`src/rtl/clint_pkg.sv`:
```
// clint_pkg: register offsets, reset constants, bus request/response structs and
// decode/byte-lane helpers shared by the CLINT files.
package clint_pkg;

    localparam logic [15:0] msip_off        = 16'h0000;
    localparam logic [15:0] mtimecmp_lo_off = 16'h4000;
    localparam logic [15:0] mtimecmp_hi_off = 16'h4004;
    localparam logic [15:0] mtime_lo_off    = 16'hBFF8;
    localparam logic [15:0] mtime_hi_off    = 16'hBFFC;
    localparam logic [63:0] mtimecmp_rst    = 64'hFFFF_FFFF_FFFF_FFFF;

    typedef enum logic {IDLE, RESP} state_e;

    typedef enum logic [2:0] {
        SEL_NONE, SEL_MSIP, SEL_CMP_LO, SEL_CMP_HI, SEL_TIME_LO, SEL_TIME_HI
    } sel_e;

    typedef struct packed {
        logic        valid;
        logic [31:0] addr;
        logic [31:0] wdata;
        logic [3:0]  wstrb;
    } clint_in_t;

    typedef struct packed {
        logic [31:0] rdata;
        logic        ready;
    } clint_out_t;

    function automatic sel_e decode(input logic [31:0] addr, input logic [15:0] base_hi);
        if (addr[31:16] != base_hi || addr[1:0] != 2'b00) return SEL_NONE;
        return addr[15:0] == msip_off        ? SEL_MSIP    :
               addr[15:0] == mtimecmp_lo_off ? SEL_CMP_LO  :
               addr[15:0] == mtimecmp_hi_off ? SEL_CMP_HI  :
               addr[15:0] == mtime_lo_off    ? SEL_TIME_LO :
               addr[15:0] == mtime_hi_off    ? SEL_TIME_HI : SEL_NONE;
    endfunction

    function automatic logic [31:0] merge_lanes(input logic [31:0] old, input logic [31:0] wdata,
                                                input logic [3:0] wstrb);
        logic [31:0] r;
        r = old;
        for (int i = 0; i < 4; i++) if (wstrb[i]) r[8*i +: 8] = wdata[8*i +: 8];
        return r;
    endfunction

endpackage

```
`src/rtl/clint_if.sv`:
```
// clint_if: request/response bus between a master and the CLINT register window.
interface clint_if;

    logic        clint_valid;
    logic [31:0] clint_addr;
    logic [31:0] clint_wdata;
    logic [3:0]  clint_wstrb;
    logic [31:0] clint_rdata;
    logic        clint_ready;

    modport master (
        output clint_valid, clint_addr, clint_wdata, clint_wstrb,
        input  clint_rdata, clint_ready
    );

    modport slave (
        input  clint_valid, clint_addr, clint_wdata, clint_wstrb,
        output clint_rdata, clint_ready
    );

endinterface

```
`src/rtl/clint_timer.sv`:
```
// clint_timer: 64-bit mtime with per-lane write ports; CLINT_PRESCALER_EN adds a
// divide-by-clint_divisor tick prescaler, otherwise mtime ticks every clock.
module clint_timer
    import clint_pkg::*;
#(
    parameter logic [7:0] clint_divisor = 8'd10
) (
    input  logic        clk,
    input  logic        rst,
    input  logic        wr_lo,
    input  logic        wr_hi,
    input  logic [31:0] wdata,
    input  logic [3:0]  wstrb,
    output logic [63:0] mtime
);

    logic [63:0] mtime_q, mtime_d, mtime_inc;
    logic        tick;

`ifdef CLINT_PRESCALER_EN
    logic [7:0] presc_q, presc_d;

    always_comb begin
        tick    = clint_divisor <= 8'd1 || presc_q == clint_divisor - 8'd1;
        presc_d = tick ? 8'd0 : presc_q + 8'd1;
    end

    always_ff @(posedge clk or posedge rst)
        if (rst) presc_q <= '0;
        else     presc_q <= presc_d;
`else
    logic unused_div;
    assign unused_div = ^clint_divisor;
    assign tick       = 1'b1;
`endif

    // Unwritten lanes keep counting; a written lo half never carries into hi.
    always_comb begin
        mtime_inc = tick ? mtime_q + 64'd1 : mtime_q;
        mtime_d   = {wr_hi ? merge_lanes(mtime_inc[63:32], wdata, wstrb) : mtime_inc[63:32],
                     wr_lo ? merge_lanes(mtime_inc[31:0],  wdata, wstrb) : mtime_inc[31:0]};
    end

    always_ff @(posedge clk or posedge rst)
        if (rst) mtime_q <= '0;
        else     mtime_q <= mtime_d;

    assign mtime = mtime_q;

endmodule

```
`src/rtl/clint.sv`:
```
// clint: core-local interruptor (msip, mtimecmp, mtime) behind a one-cycle-latency bus.
// Optional mtime prescaler is enabled by defining CLINT_PRESCALER_EN.
module clint
    import clint_pkg::*;
#(
    parameter logic [31:0] clint_base    = 32'h0200_0000,
    parameter logic [7:0]  clint_divisor = 8'd10
) (
    input  logic   clk,
    input  logic   rst,
    clint_if.slave bus,
    output logic   timer_irpt,
    output logic   soft_irpt
);

    state_e      state_q, state_d;
    clint_in_t   req_q, req_d;
    clint_out_t  rsp;
    sel_e        rd_sel, wr_sel;
    logic [31:0] rdata_q, rdata_d, rd_val;
    logic        msip_q, msip_d, tirq_q, tirq_d, sample;
    logic [63:0] cmp_q, cmp_d, mtime;

    always_ff @(posedge clk or posedge rst)
        if (rst) state_q <= IDLE;
        else     state_q <= state_d;

    always_comb state_d = (state_q == IDLE && bus.clint_valid) ? RESP : IDLE;

    always_comb begin
        rsp.ready       = state_q == RESP;
        rsp.rdata       = state_q == RESP ? rdata_q : '0;
        bus.clint_ready = rsp.ready;
        bus.clint_rdata = rsp.rdata;
    end

    // Read data is captured when the request is sampled; the write waits in RESP
    // and lands on the RESP->IDLE edge, so a reset during RESP drops it.
    always_comb begin
        sample  = state_q == IDLE && bus.clint_valid;
        req_d   = sample ? clint_in_t'{valid: 1'b1, addr: bus.clint_addr,
                                       wdata: bus.clint_wdata, wstrb: bus.clint_wstrb} : req_q;
        rd_sel  = decode(bus.clint_addr, clint_base[31:16]);
        rd_val  = rd_sel == SEL_MSIP    ? {31'd0, msip_q} :
                  rd_sel == SEL_CMP_LO  ? cmp_q[31:0]     :
                  rd_sel == SEL_CMP_HI  ? cmp_q[63:32]    :
                  rd_sel == SEL_TIME_LO ? mtime[31:0]     :
                  rd_sel == SEL_TIME_HI ? mtime[63:32]    : 32'd0;
        rdata_d = sample ? rd_val : rdata_q;
        wr_sel  = (state_q == RESP && req_q.valid && |req_q.wstrb)
                  ? decode(req_q.addr, clint_base[31:16]) : SEL_NONE;
        msip_d  = (wr_sel == SEL_MSIP && req_q.wstrb[0]) ? req_q.wdata[0] : msip_q;
        cmp_d   = {wr_sel == SEL_CMP_HI ? merge_lanes(cmp_q[63:32], req_q.wdata, req_q.wstrb) : cmp_q[63:32],
                   wr_sel == SEL_CMP_LO ? merge_lanes(cmp_q[31:0],  req_q.wdata, req_q.wstrb) : cmp_q[31:0]};
        tirq_d  = mtime >= cmp_q;
    end

    always_ff @(posedge clk or posedge rst)
        if (rst) begin
            req_q   <= '0;
            rdata_q <= '0;
            msip_q  <= 1'b0;
            cmp_q   <= mtimecmp_rst;
            tirq_q  <= 1'b0;
        end else begin
            req_q   <= req_d;
            rdata_q <= rdata_d;
            msip_q  <= msip_d;
            cmp_q   <= cmp_d;
            tirq_q  <= tirq_d;
        end

    clint_timer #(.clint_divisor(clint_divisor)) u_timer (
        .clk   (clk),
        .rst   (rst),
        .wr_lo (wr_sel == SEL_TIME_LO),
        .wr_hi (wr_sel == SEL_TIME_HI),
        .wdata (req_q.wdata),
        .wstrb (req_q.wstrb),
        .mtime (mtime)
    );

    assign timer_irpt = tirq_q;
    assign soft_irpt  = msip_q;

endmodule

```
`src/flat_wrapper.sv`:
```
// flat-port wrapper written by rule: the top's interface ports become plain ports
module clint_flat import clint_pkg::*;
#(
    parameter logic [31:0] clint_base    = 32'h0200_0000,
    parameter logic [7:0]  clint_divisor = 8'd10
)
  (clk, rst, timer_irpt, soft_irpt, bus_clint_valid, bus_clint_addr, bus_clint_wdata, bus_clint_wstrb, bus_clint_rdata, bus_clint_ready);
  clint_if bus_i ();
  input  logic clk;
  input  logic rst;
  output logic timer_irpt;
  output logic soft_irpt;
  input wire logic [$bits(bus_i.clint_valid)-1:0] bus_clint_valid;
  input wire logic [$bits(bus_i.clint_addr)-1:0] bus_clint_addr;
  input wire logic [$bits(bus_i.clint_wdata)-1:0] bus_clint_wdata;
  input wire logic [$bits(bus_i.clint_wstrb)-1:0] bus_clint_wstrb;
  output wire logic [$bits(bus_i.clint_rdata)-1:0] bus_clint_rdata;
  output wire logic [$bits(bus_i.clint_ready)-1:0] bus_clint_ready;
  assign bus_i.clint_valid = bus_clint_valid;
  assign bus_i.clint_addr = bus_clint_addr;
  assign bus_i.clint_wdata = bus_clint_wdata;
  assign bus_i.clint_wstrb = bus_clint_wstrb;
  assign bus_clint_rdata = bus_i.clint_rdata;
  assign bus_clint_ready = bus_i.clint_ready;
  clint #(.clint_base(clint_base), .clint_divisor(clint_divisor)) u_core (.clk(clk), .rst(rst), .bus(bus_i), .timer_irpt(timer_irpt), .soft_irpt(soft_irpt));
endmodule
```
`config.mk`:
```
export PLATFORM = asap7
export DESIGN_NAME = clint_flat
export DESIGN_NICKNAME = d
export VERILOG_FILES = /design/src/rtl/clint_pkg.sv /design/src/rtl/clint_if.sv /design/src/rtl/clint_timer.sv /design/src/rtl/clint.sv /design/src/flat_wrapper.sv
export SDC_FILE = /design/constraint.sdc
export NUM_CORES = 1
export LEC_CHECK = 0
export ABC_AREA = 1
export BUFFER_PORTS_ARGS = -buffer_cell BUFx2_ASAP7_75t_R
export CORE_MARGIN = 1
export CORE_UTILIZATION = 35
export CORNER = TC
export DETAILED_ROUTE_END_ITERATION = 10
export HOLD_SLACK_MARGIN = 10.0
export MAX_ROUTING_LAYER = M5
export PLACE_DENSITY = 0.65
export SLEW_MARGIN = 30
export SYNTH_ARGS = -nofsm -noshare
export SYNTH_HDL_FRONTEND = slang
export SYNTH_SLANG_ARGS = --single-unit
```
`constraint.sdc`:
```
# times in ps, capacitances in fF
create_clock -name clk -period 2050 [get_ports clk]
set_input_delay 615 -clock clk [delete_from_list [all_inputs] [get_ports clk]]
set_output_delay 615 -clock clk [all_outputs]
set_load 3 [all_outputs]
```
After elaboration in Yosys (flattened, before gate mapping)

Index checks and enable logic that the tools add are counted.

Register bits: 232
Input bits: 71
Word-level logic and storage cells: 93

Add/subtract/negate cells: 1
$lt $le $gt $ge: 1
Eq/ne operators: 20
Mux-type cells: 34
Bitwise gates (word level): 1
Reduce and logical (&&, ||, !) cells: 19

Operators by type and width:

| operator                                              | number |
|---|---|
| 2-to-1 mux 32 bit                                     | 8 |
| adder 64 x 1 -> 64 bit, second input constant         | 1 |
| equality test 16 x 15 -> 1 bit, second input constant | 4 |
| equality test 16 bit, second input constant           | 4 |
| greater-or-equal comparator 64 bit                    | 1 |
| 2-to-1 mux 8 bit                                      | 8 |
| 2-to-1 mux 3 bit                                      | 15 |
| zero test 16 bit                                      | 2 |
| != test 16 x 10 -> 1 bit, second input constant       | 2 |
| AND reduction 2 bit                                   | 8 |
| equality test 3 x 2 -> 1 bit, second input constant   | 4 |
| equality test 3 bit, second input constant            | 4 |
| equality test 3 x 1 -> 1 bit, second input constant   | 2 |
| logical AND 1 bit                                     | 4 |
| nonzero test 2 bit                                    | 2 |
| OR reduction 4 bit                                    | 1 |
| 2-to-1 mux 1 bit                                      | 3 |
| logical OR 1 bit                                      | 2 |
| NOT 1 bit                                             | 1 |

Depth between registers and ports, before layout

Gate-level depths: netlist of run 1.

Word-level depth: 13
Gate-level depth with buffers: 13
Gate-level depth less buffers: 11

Cells and area by module

From an unflattened synthesis of run 1, not the netlist that was laid out.

Cells, all modules: 1927
Area, all modules: 243.588 sq um

By module, submodules not included:

| module      | instances | cells an instance | area each (sq um) | sequential area each (sq um) |
|---|---|---|---|---|
| clint       | 1         | 1227              | 162.246           | 63.685 |
| clint_timer | 1         | 700               | 81.342            | 24.261 |

Worst setup path before layout of run 1

OpenSTA, ideal clock, no wires.

Kind: input to register
Start point: input bus_clint_addr[3]
End point: register u_core.rdata_q[31]
Arrival time: 855.5 ps
Data required time: 2027.8 ps
Path slack: 1172.3 ps
Stages on the path: 12
Cell sequence: BUFx3 NOR2x1 NAND2x1 NOR2x1 NAND2x2 INVx3 NOR3x2 NAND2x2 BUFx6f OAI21x1 OAI21x1 AOI21x1

Longest elaborated chain between the ends: 13

RTL lines:

| item                            | RTL line           | RTL |
|---|---|---|
| from (decl)                     | flat_wrapper.sv:14 | `input wire logic [$bits(bus_i.clint_addr)-1:0] bus_clint_addr;` |
| equality test 16 bit            | clint_pkg.sv:36    | `addr[15:0] == mtime_hi_off ? SEL_TIME_HI : SEL_NONE;` |
| 2-to-1 mux 3 bit                | clint_pkg.sv:36    |  |
| 2-to-1 mux 3 bit                | clint_pkg.sv:35    | `addr[15:0] == mtime_lo_off ? SEL_TIME_LO :` |
| 2-to-1 mux 3 bit                | clint_pkg.sv:34    | `addr[15:0] == mtimecmp_hi_off ? SEL_CMP_HI :` |
| 2-to-1 mux 3 bit                | clint_pkg.sv:33    | `addr[15:0] == mtimecmp_lo_off ? SEL_CMP_LO :` |
| 2-to-1 mux 3 bit * (2 in a row) | clint_pkg.sv:32    | `return addr[15:0] == msip_off ? SEL_MSIP :` |
| equality test 3 bit             | clint.sv:48        | `rd_sel == SEL_TIME_HI ? mtime[63:32] : 32'd0;` |
| 2-to-1 mux 32 bit               | clint.sv:48        |  |
| 2-to-1 mux 32 bit               | clint.sv:47        | `rd_sel == SEL_TIME_LO ? mtime[31:0] :` |
| 2-to-1 mux 32 bit               | clint.sv:46        | `rd_sel == SEL_CMP_HI ? cmp_q[63:32] :` |
| 2-to-1 mux 32 bit               | clint.sv:45        | `rd_sel == SEL_CMP_LO ? cmp_q[31:0] :` |
| 2-to-1 mux 32 bit *             | clint.sv:44        | `rd_val = rd_sel == SEL_MSIP ? {31'd0, msip_q} :` |
| to (signal assigned)            | clint.sv:67        | `rdata_q <= rdata_d;` |
| to (decl)                       | clint.sv:20        | `logic [31:0] rdata_q, rdata_d, rd_val;` |

Every way passes the cells marked *; elsewhere a longest branch is shown, timed or not.
A chain may end at the register's enable or synchronous reset.

Final worst setup path of run 1

Start point: input bus_clint_addr[2]
End point: register u_core.rdata_q[25]

Same word-level chain as after synthesis.

==> results.txt, run 1 <==
- Setup repair after global routing left no endpoint under its margin.
- The worst path in the final design needs a cycle of 982 ps, including I/O delays and setup.
* Fraction of the yosys area taken by sequential cells: 36.2%
- Worst Hold Class: reg -> reg
- Post-CTS repair changed the size of 0 cells.
- Setup slack on the critical path of the routed design comes to 1068 ps.
- For the worst-skew pair, the clock arrives at the later sink with an insertion delay of 89 ps.
- The die covers 803 um^2.
- Synthesis warning total: 1
- The synthesized design contains 232 register bits.
- Largest net degree at the start of global routing: 132
- Dividing the detail-routed wire length by the instance count gives 2.59 um.
* Starting utilization of the core area: 35.3%
- Max-slew violations: 0
- Counting cells, the worst reg-to-reg path comes to 11.
- CTS sink count: 232
- In this run the worst path has a maximum fanout of 22.
- Core outline area: 689 um^2
* GRT Residual Overflow: 0
- Largest clock skew in the final design: 11.9 ps
* Share of synthesized registers carrying an async set or reset: 100%
* Via total after detailed routing: 17,132
* Final layout net count: 2,164
- In this run the post-CTS setup repair buffer count came out at 0.
- 0 antenna diodes ended up in the layout.
* Count of boundary I/O pins: 106
- For this design the ratio of total power to cell area is 954 nW/um^2.
- The flow ran to the end, and the final reports show no timing, DRC or antenna violations.
- After detailed routing, the total wire length is 6.08 mm.
- Die outline height: 28.3 um
- In this run, the number of DRC markers left after iteration 0 of detailed routing was 282.
* Post-placement cell count: 2,312
* Clock slew at the register clock pins of the worst setup and hold paths: 21 ps
* Final Total Pwr: 0.000257 W
- Clock tree synthesis selected as its root buffer the cell BUFx8.
- Worst flop-to-flop path startpoint: u_core.bus.clint_ready
- Worst-case register-to-register setup slack: 1539 ps
- Of the cells placed in the final design, the portion with a size suffix greater than 1 is 17.9%.
* Routed vias/inst: 7.31
- Global routing used 22.0% of the available M2 tracks.
- For the pin with the worst max-slew slack, the measured transition is 217 ps.
* Number of instances in the synthesized netlist: 1,828
* Final TNS setup: 0 ps
- In the global route stage, overall resource usage came out at 11.7%.
* Global-route wire length before repair: 9.05 mm
* Clock H-tree levels: 1
* Startpoint of the most critical hold path: u_core.req_q[27]
- Commonest non-fill, non-tap cell in the layout: NOR2x1
- Number of hold violations in the final report: 0
* Worst Setup End Kind: flop
- Number of cells traversed by the worst hold path: 1
* Lkg Pwr: 203 nW
- Max Fclk: 1.02 GHz
- In this run the tool buffered the top-level ports with 105 buffer cells.
* Worst hold slack across all endpoints: 67.1 ps
* Pre-antenna DRT Iters: 4
* Worst slew margin: 32.3%
* Post-Syn Area per Cell: 0.133 um^2
- Arrival time at the worst endpoint: 1058 ps
- After detailed routing, the number of remaining DRC violations is 0.
- MaxCap Viol Count: 0
* DPL Wire Length: 4.55 mm
* Filler cell count: 3,362
- The finished layout holds 2,345 standard cells, fillers aside.
* Share of the cycle needed by the critical path after routing: 47.9%
- For this run, the leading register cell type out of synthesis is DFFASRHQNx1.
- Number of buffers inserted during clock tree synthesis: 15
* Weighted congestion at the end of routability-driven global placement: 0.672
* GRT busiest layer: M2
- Beginning of the critical path: bus_clint_addr[2]
* Global routing M3 resource utilization: 19.2%
- Layout Area Growth over Synthesis: 10.8%
- The clock passes through at most 3 buffers.
* Final setup vio count: 0
- The synthesized netlist occupies a cell area of 243 um^2.
- The floorplan step set the die width to 28.3 um.
- Critical path class: in -> reg
- Required time at the endpoint of the critical path: 2126 ps
- STA classifies the critical path startpoint as an input pin.
- Counting distinct cell types in the post-synthesis netlist gives 38.
- Worst setup slack after placement: 994 ps
* Maximum resistive drop on vdd: 0.503 mV
* Vias in the first global route: 15,374
- Top library cells by usage in the layout, fill and taps aside: NOR2x1, OAI21x1, DFFASRHQNx1, TIEHIx1, NAND2x1
- The detail route stage leaves a number of antenna-violating nets equal to 0.
* Global-route M4 utilization: 1.22%
- TritonCTS built the clock tree.
- In this run the core area contains 97 standard-cell rows.
* CTS hold repair buffers: 0
[layout make-up]
type,count,area (um^2),area share [%]
Multi-Input combinational cell,1306,138,51.4
Sequential cell,232,87.9,32.7
Timing Repair Buffer,127,12.0,4.47
Tie cell,232,10.1,3.77
Inverter,179,7.98,2.96
Tap cell,243,7.09,2.63
Clock buffer,21,5.02,1.86
Clock inverter,5,0.481,0.179
[cell usage after synthesis, drive strengths merged, types with 5 or more instances]
cell type,number,area share (%)
OR3,11,0.40
BUF,110,3.6
AND4,31,1.3
NOR2,301,11
AND2,69,2.5
DFFASRHQN,232,36
AO22,6,0.32
INV,179,3.3
XNOR2,14,0.92
OR2,5,0.18
AND3,54,1.9
OAI21,261,13
NAND2,184,6.8
NAND3,63,4.3
AOI21,53,2.5
OR4,9,0.38
XOR2,54,3.6
OA21,36,1.5
AO21,111,4.0
MAJ,18,0.97
NOR3,15,1.1
[metrics by stage]
stage	cell area (um^2)	utilization [%]
after CTS	266	38.7
final	269	39.1
after detailed placement	261	37.9
after global routing	269	39.1
after floorplan	253	-
after global placement	260	37.8
[power by group]
| group | leakage, nW | internal, W | switching (W) | total (W) |
|---|---|---|---|---|
| Sequential | 36.1 | 0.0000973 | 0.0000118 | 0.000109 |
| Combinational | 159 | 0.0000176 | 0.0000275 | 0.0000453 |
| Clock | 8.19 | 0.0000517 | 0.0000505 | 0.000102 |
[state kept, by name, summed over array words and instances, names as in the netlist]
name,count
u_core.req_q,69
u_core.rdata_q,32
u_core.timer_irpt,1
u_core.cmp_q,64
u_core.u_timer.mtime,64
u_core.bus.clint_ready,1
u_core.soft_irpt,1
[per-layer routing]
| layer | vias up | wire (um) |
|---|---|---|
| M2 | 9890 | 2370 |
| M5 | 0 | 96 |
| M7 | - | 0 |
| M6 | 0 | 0 |
| M4 | 79 | 526 |
| M3 | 931 | 3090 |
| M1 | 6232 | - |
[critical path, stage by stage]
cell and delay (ps):
BUFx2 48, INVx3 55, NOR2x1 23, NAND2x1 13, NOR2x1 13, NAND2x1 15, NAND3x2 42, INVx2 52
NAND2x2 90, NOR2x1 33, OAI21x1 21, AOI21x1 11
[cells by family after synthesis]
kind of cell / count (synthesis) / share of synthesized area (%)
xor+xnor: 68 / 4.49
simple gates: 744 / 30.0
fa+ha+maj: 18 / 0.972
other cells: 1 / 0.0180
compound gates: 476 / 21.5
flops: 232 / 36.2
buf+inv: 289 / 6.82
[final timing paths]
kind / to
setup / recovery: u_core.rdata_q[25]
hold / removal: u_core.cmp_q[23]
setup reg to reg: u_core.u_timer.mtime[31]
hold reg to reg: u_core.cmp_q[23]
max in group asynchronous: u_core.cmp_q[15]
min in group asynchronous: u_core.req_q[40]
(Power assumes the default switching activity.)
==> inputs of run 2 (changes only) <==
--- a/config.mk
+++ b/config.mk
@@ -5,7 +5,7 @@
 export SDC_FILE = /design/constraint.sdc
 export NUM_CORES = 1
 export LEC_CHECK = 0
-export ABC_AREA = 1
+export ABC_AREA = 0
 export BUFFER_PORTS_ARGS = -buffer_cell BUFx2_ASAP7_75t_R
 export CORE_MARGIN = 1
 export CORE_UTILIZATION = 35
==> constraint.sdc (replaced) <==
# times in ps, capacitances in fF
create_clock -name clk -period 960 [get_ports clk]
set_input_delay 288 -clock clk [delete_from_list [all_inputs] [get_ports clk]]
set_output_delay 288 -clock clk [all_outputs]
set_load 3 [all_outputs]
==> results.txt, run 2 <==
- Worst slew margin: 40.7%
* CTS hold repair buffers: 0
- The run finished with clean final reports.
- In this design, the stage delay of the slowest critical-path cell is 124 ps.
* Layout Area Growth over Synthesis: 12.6%
- CTS-repair resized insts: 0
* Die outline height: 26.2 um
- Iteration-0 DRC Markers: 338
* Fraction of the yosys area taken by sequential cells: 43.1%
- Including well taps, the total number of placed cells is 1,859.
- Registers take 87.9 um^2.
* Starting utilization of the core area: 35.3%
- Maximum resistive drop on vdd: 1.20 mV
* Number of buffers inserted during clock tree synthesis: 16
- CTS max path bufs: 3
* Cell at the root of the clock tree: BUFx8
* Detailed-route wire length: 5.07 mm
* Lkg Pwr: 187 nW
- Post-synthesis instance area: 204 um^2
* Overall track demand over capacity in global routing: 11.4%
- In the synthesized netlist, the number of instances is 1,433.
- TritonCTS built the clock tree.
- Total DRC errors in the routed layout: 0
- DFFASRHQNx1 is the most common cell in the netlist.
- Data on the critical path arrives at its endpoint at 366 ps.
- GRT Residual Overflow: 0
* Buffer count from post-CTS setup fixing: 0
* Global-route wire length before repair: 7.56 mm
- The clock reaches the later pin of the worst-skew pair after 92 ps.
* Worst Setup End Kind: output port
* Final TNS setup: 0 ps
- Counting flops per register, the top entry is u_core.req_q.
- Share of post-route cells with drive strength above 1: 34.1%
* Mean routed wirelength per cell: 2.68 um
- The clock period could shrink to 654 ps.
- Critical-path cell list: BUFx3 -> NOR2x1 -> BUFx2
* Final setup vio count: 0
- Areal power density over the cells: 2290 nW/um^2
- Area of the multi-input gates: 103 um^2
- For this run, the number of standard cells in the final layout without fillers is 1,892.
- During placement, the flow inserted port buffers numbering 105.
- In this run the number of H-tree levels came out at 1.
* Cell type with the largest total area after synthesis: DFFASRHQNx1
- The netlist uses 42 different library cells.
- Critical path class: reg -> out
* Post-Syn Area per Cell: 0.142 um^2
* Die Wd: 26.2 um
* Top cell type's share of synthesized area: 43.1%
- Worst-case register-to-register setup slack: 405 ps
* CP top delay family: flip-flops
- For this design, the slowest cell found on the critical path is DFFASRHQNx1.
- Top flip-flop cell by instance count after synthesis: DFFASRHQNx1
- 0 antenna diodes ended up in the layout.
- After the last flow step, the layout net total stands at 1,776.
- Largest net degree at the start of global routing: 127
- Using the TritonRoute via totals, the vias-per-cell ratio works out to 7.74.
- The core region is 579 um^2.
- In this run the worst hold path is classified as reg -> reg.
- Number of placement rows: 89
- Synth top cells by count: DFFASRHQNx1, OA21x2, INVx1
- The final hold violation count is 0.
- Top cells by area in the synthesized netlist: DFFASRHQNx1, OA21x2, NAND2x1
- Max-cap violations in this run came to 0.
- Final Total Pwr: 0.000525 W
* Weighted congestion at the end of routability-driven global placement: 0.637
* Final antenna-violating net count: 0
- Synthesis warning total: 1
* Worst-Margin Slew: 190 ps
- Setup repair after global routing missed its margin: no
- The first detailed-routing pass took 4 iterations.
- DPL Wire Length: 3.64 mm
- Vias in the first global route: 13,027
- Filler cell count: 2,808
- Number of buffers and inverters on the critical path: 2
- Max Fclk: 1.53 GHz
* Clock slew at the register clock pins of the worst setup and hold paths: 15 ps
- The number of pins with negative max-slew slack in the final report came to 0.
- Via total after detailed routing: 14,640
- Along the worst path, the maximum fanout reaches 21.
- On the final layout, the worst clock skew is 13.3 ps.
- Leaving out fill and tap cells, the most frequent cells in the layout are DFFASRHQNx1, TIEHIx1, OA21x2.
* Count of boundary I/O pins: 106
* Seq cells post-synth: 232
- The die covers 684 um^2.
- Data on the critical path is required at its endpoint by 672 ps.
- Share of the cycle needed by the critical path after routing: 68.1%
- Worst Setup Start Kind: flop
* Flip-flop count of the largest register, all copies and words added: 69
* Share of synthesized registers carrying an async set or reset: 100%
- For this design, the sink count on the clock tree is 232.
[run 2: cell types whose count changed after synthesis, moves of 25 or more]
cell / before / now
NAND3x1: 60 / 1
OAI21x1: 261 / 22
AND2x2: 68 / 36
AO21x1: 111 / 72
AOI21x1: 53 / 28
OR4x1: 9 / 40
AND3x1: 54 / 24
INVx1: 175 / 145
NOR2x1: 296 / 98
OA21x2: 36 / 154
OR2x2: 5 / 87
OR3x1: 11 / 40
NAND2x1: 175 / 118
[run 2: through the flow]
stage                     setup slack [ps]  utilization (%)  hold slack (ps)  area (um^2)
after CTS                              298             39.4             56.6          228
final                                  306             39.7             57.4          230
after global placement                 284             38.2             56.2          221
after global routing                   291             39.7             57.9          230
after detailed placement               278             38.2             57.1          221
after floorplan                        176                -             53.0          214
[run 2: routing by layer]
| metal | vias to the layer above | global-route usage [%] | routed length (um) |
|---|---|---|---|
| M1 | 5186 | - | - |
| M2 | 8448 | 21.6 | 2000 |
| M3 | 912 | 18.2 | 2520 |
| M4 | 94 | 1.49 | 442 |
| M5 | 0 | 1.31 | 105 |
| M6 | 0 | - | 0 |
| M7 | - | - | 0 |
[run 2: cell type report]
cell class              instances  area share (%)
inverters                     145            2.82
well taps                     178            2.26
clock buffers                  22            2.38
clock inverters                 5           0.533
repair buffers                118            4.61
multi-input cells             960            44.7
flip-flops and latches        232            38.3
tie cells                     232            4.42
[run 2: path summary, 6_finish.rpt]
| path | end | start | cells after the start |
|---|---|---|---|
| max | bus_clint_rdata[30] | u_core.bus.clint_ready | 3 |
| min | u_core.req_q[68] | u_core.req_q[68] | 1 |
| max in group asynchronous | u_core.cmp_q[38] | rst | 4 |
| min in group asynchronous | u_core.u_timer.mtime[24] | rst | 2 |
| max reg2reg | u_core.u_timer.mtime[41] | u_core.u_timer.mtime[0] | 8 |
| min reg2reg | u_core.req_q[68] | u_core.req_q[68] | 1 |
[run 2: where the power goes]
part           internal (W)  leakage (nW)  switching [W]
sequential         0.000208          36.8      0.0000161
clock              0.000122          9.15       0.000111
combinational     0.0000288           141      0.0000392
[run 2: kinds of logic (layout without fill, tap and decap cells)]
| family | after synthesis | in the layout | synth area share [%] |
|---|---|---|---|
| other | 1 | 232 | 0.0214 |
| and+or+nand+nor | 476 | 476 | 21.1 |
| adders and majority gates | 20 | 20 | 1.29 |
| buffers and inverters | 240 | 290 | 6.56 |
| AOI/OAI and AO/OA | 390 | 390 | 22.1 |
| DFF | 232 | 232 | 43.1 |
| xor gates and xnor gates | 74 | 74 | 5.82 |
[run 2: worst reg2reg max path, stage delays in order (launching register included)]
cell and delay [ps]:
DFFASRHQNx1 88, OR5x1 76, OR3x1 74, OR3x2 83
OR3x1 59, OR4x1 54, OR3x1 39, XOR2x2 36
AO21x1 18
==> inputs of run 3 (changes only) <==
==> constraint.sdc (replaced) <==
# times in ps, capacitances in fF
create_clock -name clk -period 605 [get_ports clk]
set_input_delay 181.5 -clock clk [delete_from_list [all_inputs] [get_ports clk]]
set_output_delay 181.5 -clock clk [all_outputs]
set_load 3 [all_outputs]
==> results.txt, run 3 (same netlist as run 2, synthesis figures left out) <==
- Status: complete, no violations
* Maximum resistive drop on vdd: 2.03 mV
- Global-route wire length before repair: 7.52 mm
- Worst Setup Start Kind: flop
* Iteration-0 DRC Markers: 288
- Areal power density over the cells: 3540 nW/um^2
- For this block, wires on M2 add up to 1.93 mm.
- Cell at the root of the clock tree: BUFx8
* Wire length on M4: 453 um
* Top library cells by usage in the layout, fill and taps aside: DFFASRHQNx1, TIEHIx1, OA21x2
* Die Wd: 26.2 um
- The count of cells in the finished layout, fillers not included, comes to 1,895.
- Arrival time at the worst endpoint: 531 ps
* Worst-Margin Slew: 204 ps
- CTS hold repair buffers: 0
- Counting I/O delays and the setup requirement, the final critical path takes 470 ps.
- Final layout net count: 1,781
* Vias in the first global route: 13,093
- Summed over all nets, the switching power comes to 0.000252 W.
* Net Sw Frac: 31.1%
* Flip-flop count of the largest register, all copies and words added: 69
- For this run the aggregate overflow at the end of global routing stands at 0.
- Detailed-route wire length: 5.00 mm
- Die outline height: 26.2 um
* Layout Area Growth over Synthesis: 11.9%
- Detailed placement finished with a half-perimeter wire length of 3.69 mm.
- The min-delay analysis places its worst path in the category reg -> reg.
- Antenna cell count: 0
- Final TNS setup: 0 ps
- Register containing the most flip-flops in the final layout: u_core.req_q
* Overall track demand over capacity in global routing: 11.4%
- STA puts the critical path data required time at 667 ps.
- Via total after detailed routing: 14,420
- Across the run, the number of max-cap violations was 0.
- Sequential cells account for 43.9% of the total power.
* Setup repair after global routing missed its margin: no
- The share of total power dissipated in the clock network is 42.9%.
- Final antenna-violating net count: 0
* Mean routed wirelength per cell: 2.64 um
- The worst register-to-register path has a depth of 9.
- Total DRC errors in the routed layout: 0
- In the routed layout, each cell is associated on average with a via count of 7.61.
- Largest net degree at the start of global routing: 127
- Along the worst path, the maximum fanout reaches 9.
- The worst setup path is of the reg -> reg kind.
- Internal portion of total power: 0.000558 W
- Buffer count from post-CTS setup fixing: 0
- Number of buffers inserted during clock tree synthesis: 15
- Count of boundary I/O pins: 106
* Share of post-route cells with drive strength above 1: 34.2%
* Port Buf Inserts: 105
- The floorplan step defined a core boundary enclosing 579 um^2.
* Part of the power in combinational logic: 13.3%
- Clock skew on the completed layout was measured at 7.65 ps.
- In the final layout, flip-flops and latches occupy 87.9 um^2.
* CTS-repair resized insts: 0
- Of the available clock period, the critical path in the final layout requires 77.6%.
- Final setup vio count: 0
- Worst-skew pair later-pin latency: 84 ps
- The number of pins with negative max-slew slack in the final report is 0.
- The multi-input combinational cells in the finished layout cover a total of 103 um^2.
- Setup slack on the worst reg-to-reg path comes out at 135 ps.
* Number of placement rows: 89
* Worst slew margin: 36.3%
- Filler cell count: 2,789
* Starting utilization of the core area: 35.3%
- The die covers 684 um^2.
* Number of cells traversed by the worst hold path: 1
- In this run the deepest clock path goes through 3 buffers.
* Post-placement cell count: 1,869
- Clock H-tree levels: 1
- Weighted congestion at the end of routability-driven global placement: 0.670
* Max Fclk: 2.13 GHz
* Clock tree from TritonCTS: done
- Detailed routing placed a total of 2.47 mm of wire on M3.
* Worst Setup End Kind: flop
- Pre-antenna DRT Iters: 5
- CTS saw 232 sinks.
- Number of hold violations in the final report: 0
- Lkg Pwr: 186 nW
- After clock tree synthesis, the clock-pin slew on the worst setup and hold paths is 18 ps.
==> run 3: cell types whose count changed in the layout (fill, tap and decap cells not counted), sizes merged <==
cell     before  now
CKINVDC       3    0
INV         147  149
BUF         140  144
==> run 3: stage by stage <==
stage	total power (W)	setup WS (ps)	utilization, %	hold WS [ps]	cell area, um^2
final	0.000810	135	39.5	56.1	229
after global routing	0.000835	121	39.5	58.8	229
after CTS	0.000812	135	39.3	56.3	228
after detailed placement	0.000468	75.3	38.4	56.6	222
after global placement	0.000467	79.7	38.4	55.9	222
after floorplan	0.000440	90.9	-	53.0	214
==> run 3: final cells by class <==
class,count,area share (%)
Tie cell,232,4.44
Multi-Input combinational cell,960,45.0
Clock inverter,4,0.159
Clock buffer,20,2.28
Sequential cell,232,38.5
Timing Repair Buffer,124,4.56
Tap cell,178,2.27
Inverter,145,2.83
==> run 3: power by group through the flow <==
stage                     Combinational (W)  Clock [W]  Sequential (W)
after floorplan                   0.0000834          0        0.000356
final                              0.000107   0.000347        0.000355
after CTS                          0.000106   0.000351        0.000355
after global routing               0.000114   0.000364        0.000356
after global placement             0.000104          0        0.000362
after detailed placement           0.000105          0        0.000362
==> run 3: metal layers <==
layer	track usage (%)	share of wire (%)
M2	21.2	38
M3	18.0	49
M7	-	0
M4	1.68	9.1
M6	-	0
M5	1.63	2.9
==> run 3: worst paths after layout <==
kind	startpoint	endpoint
worst max-delay path	u_core.u_timer.mtime[4]	u_core.u_timer.mtime[57]
worst min-delay path	u_core.req_q[68]	u_core.req_q[68]
worst max register to register	u_core.u_timer.mtime[4]	u_core.u_timer.mtime[57]
worst min register to register	u_core.req_q[68]	u_core.req_q[68]
max in group asynchronous	rst	u_core.req_q[43]
min in group asynchronous	rst	u_core.timer_irpt
==> run 3: critical path: stages (launching register included) <==
cell	delay, ps
DFFASRHQNx1	82
OR5x1	77
OR3x1	42
OR3x2	47
BUFx3	35
OR3x1	48
OR3x1	39
OR2x2	26
XNOR2x2	28
AO21x1	18
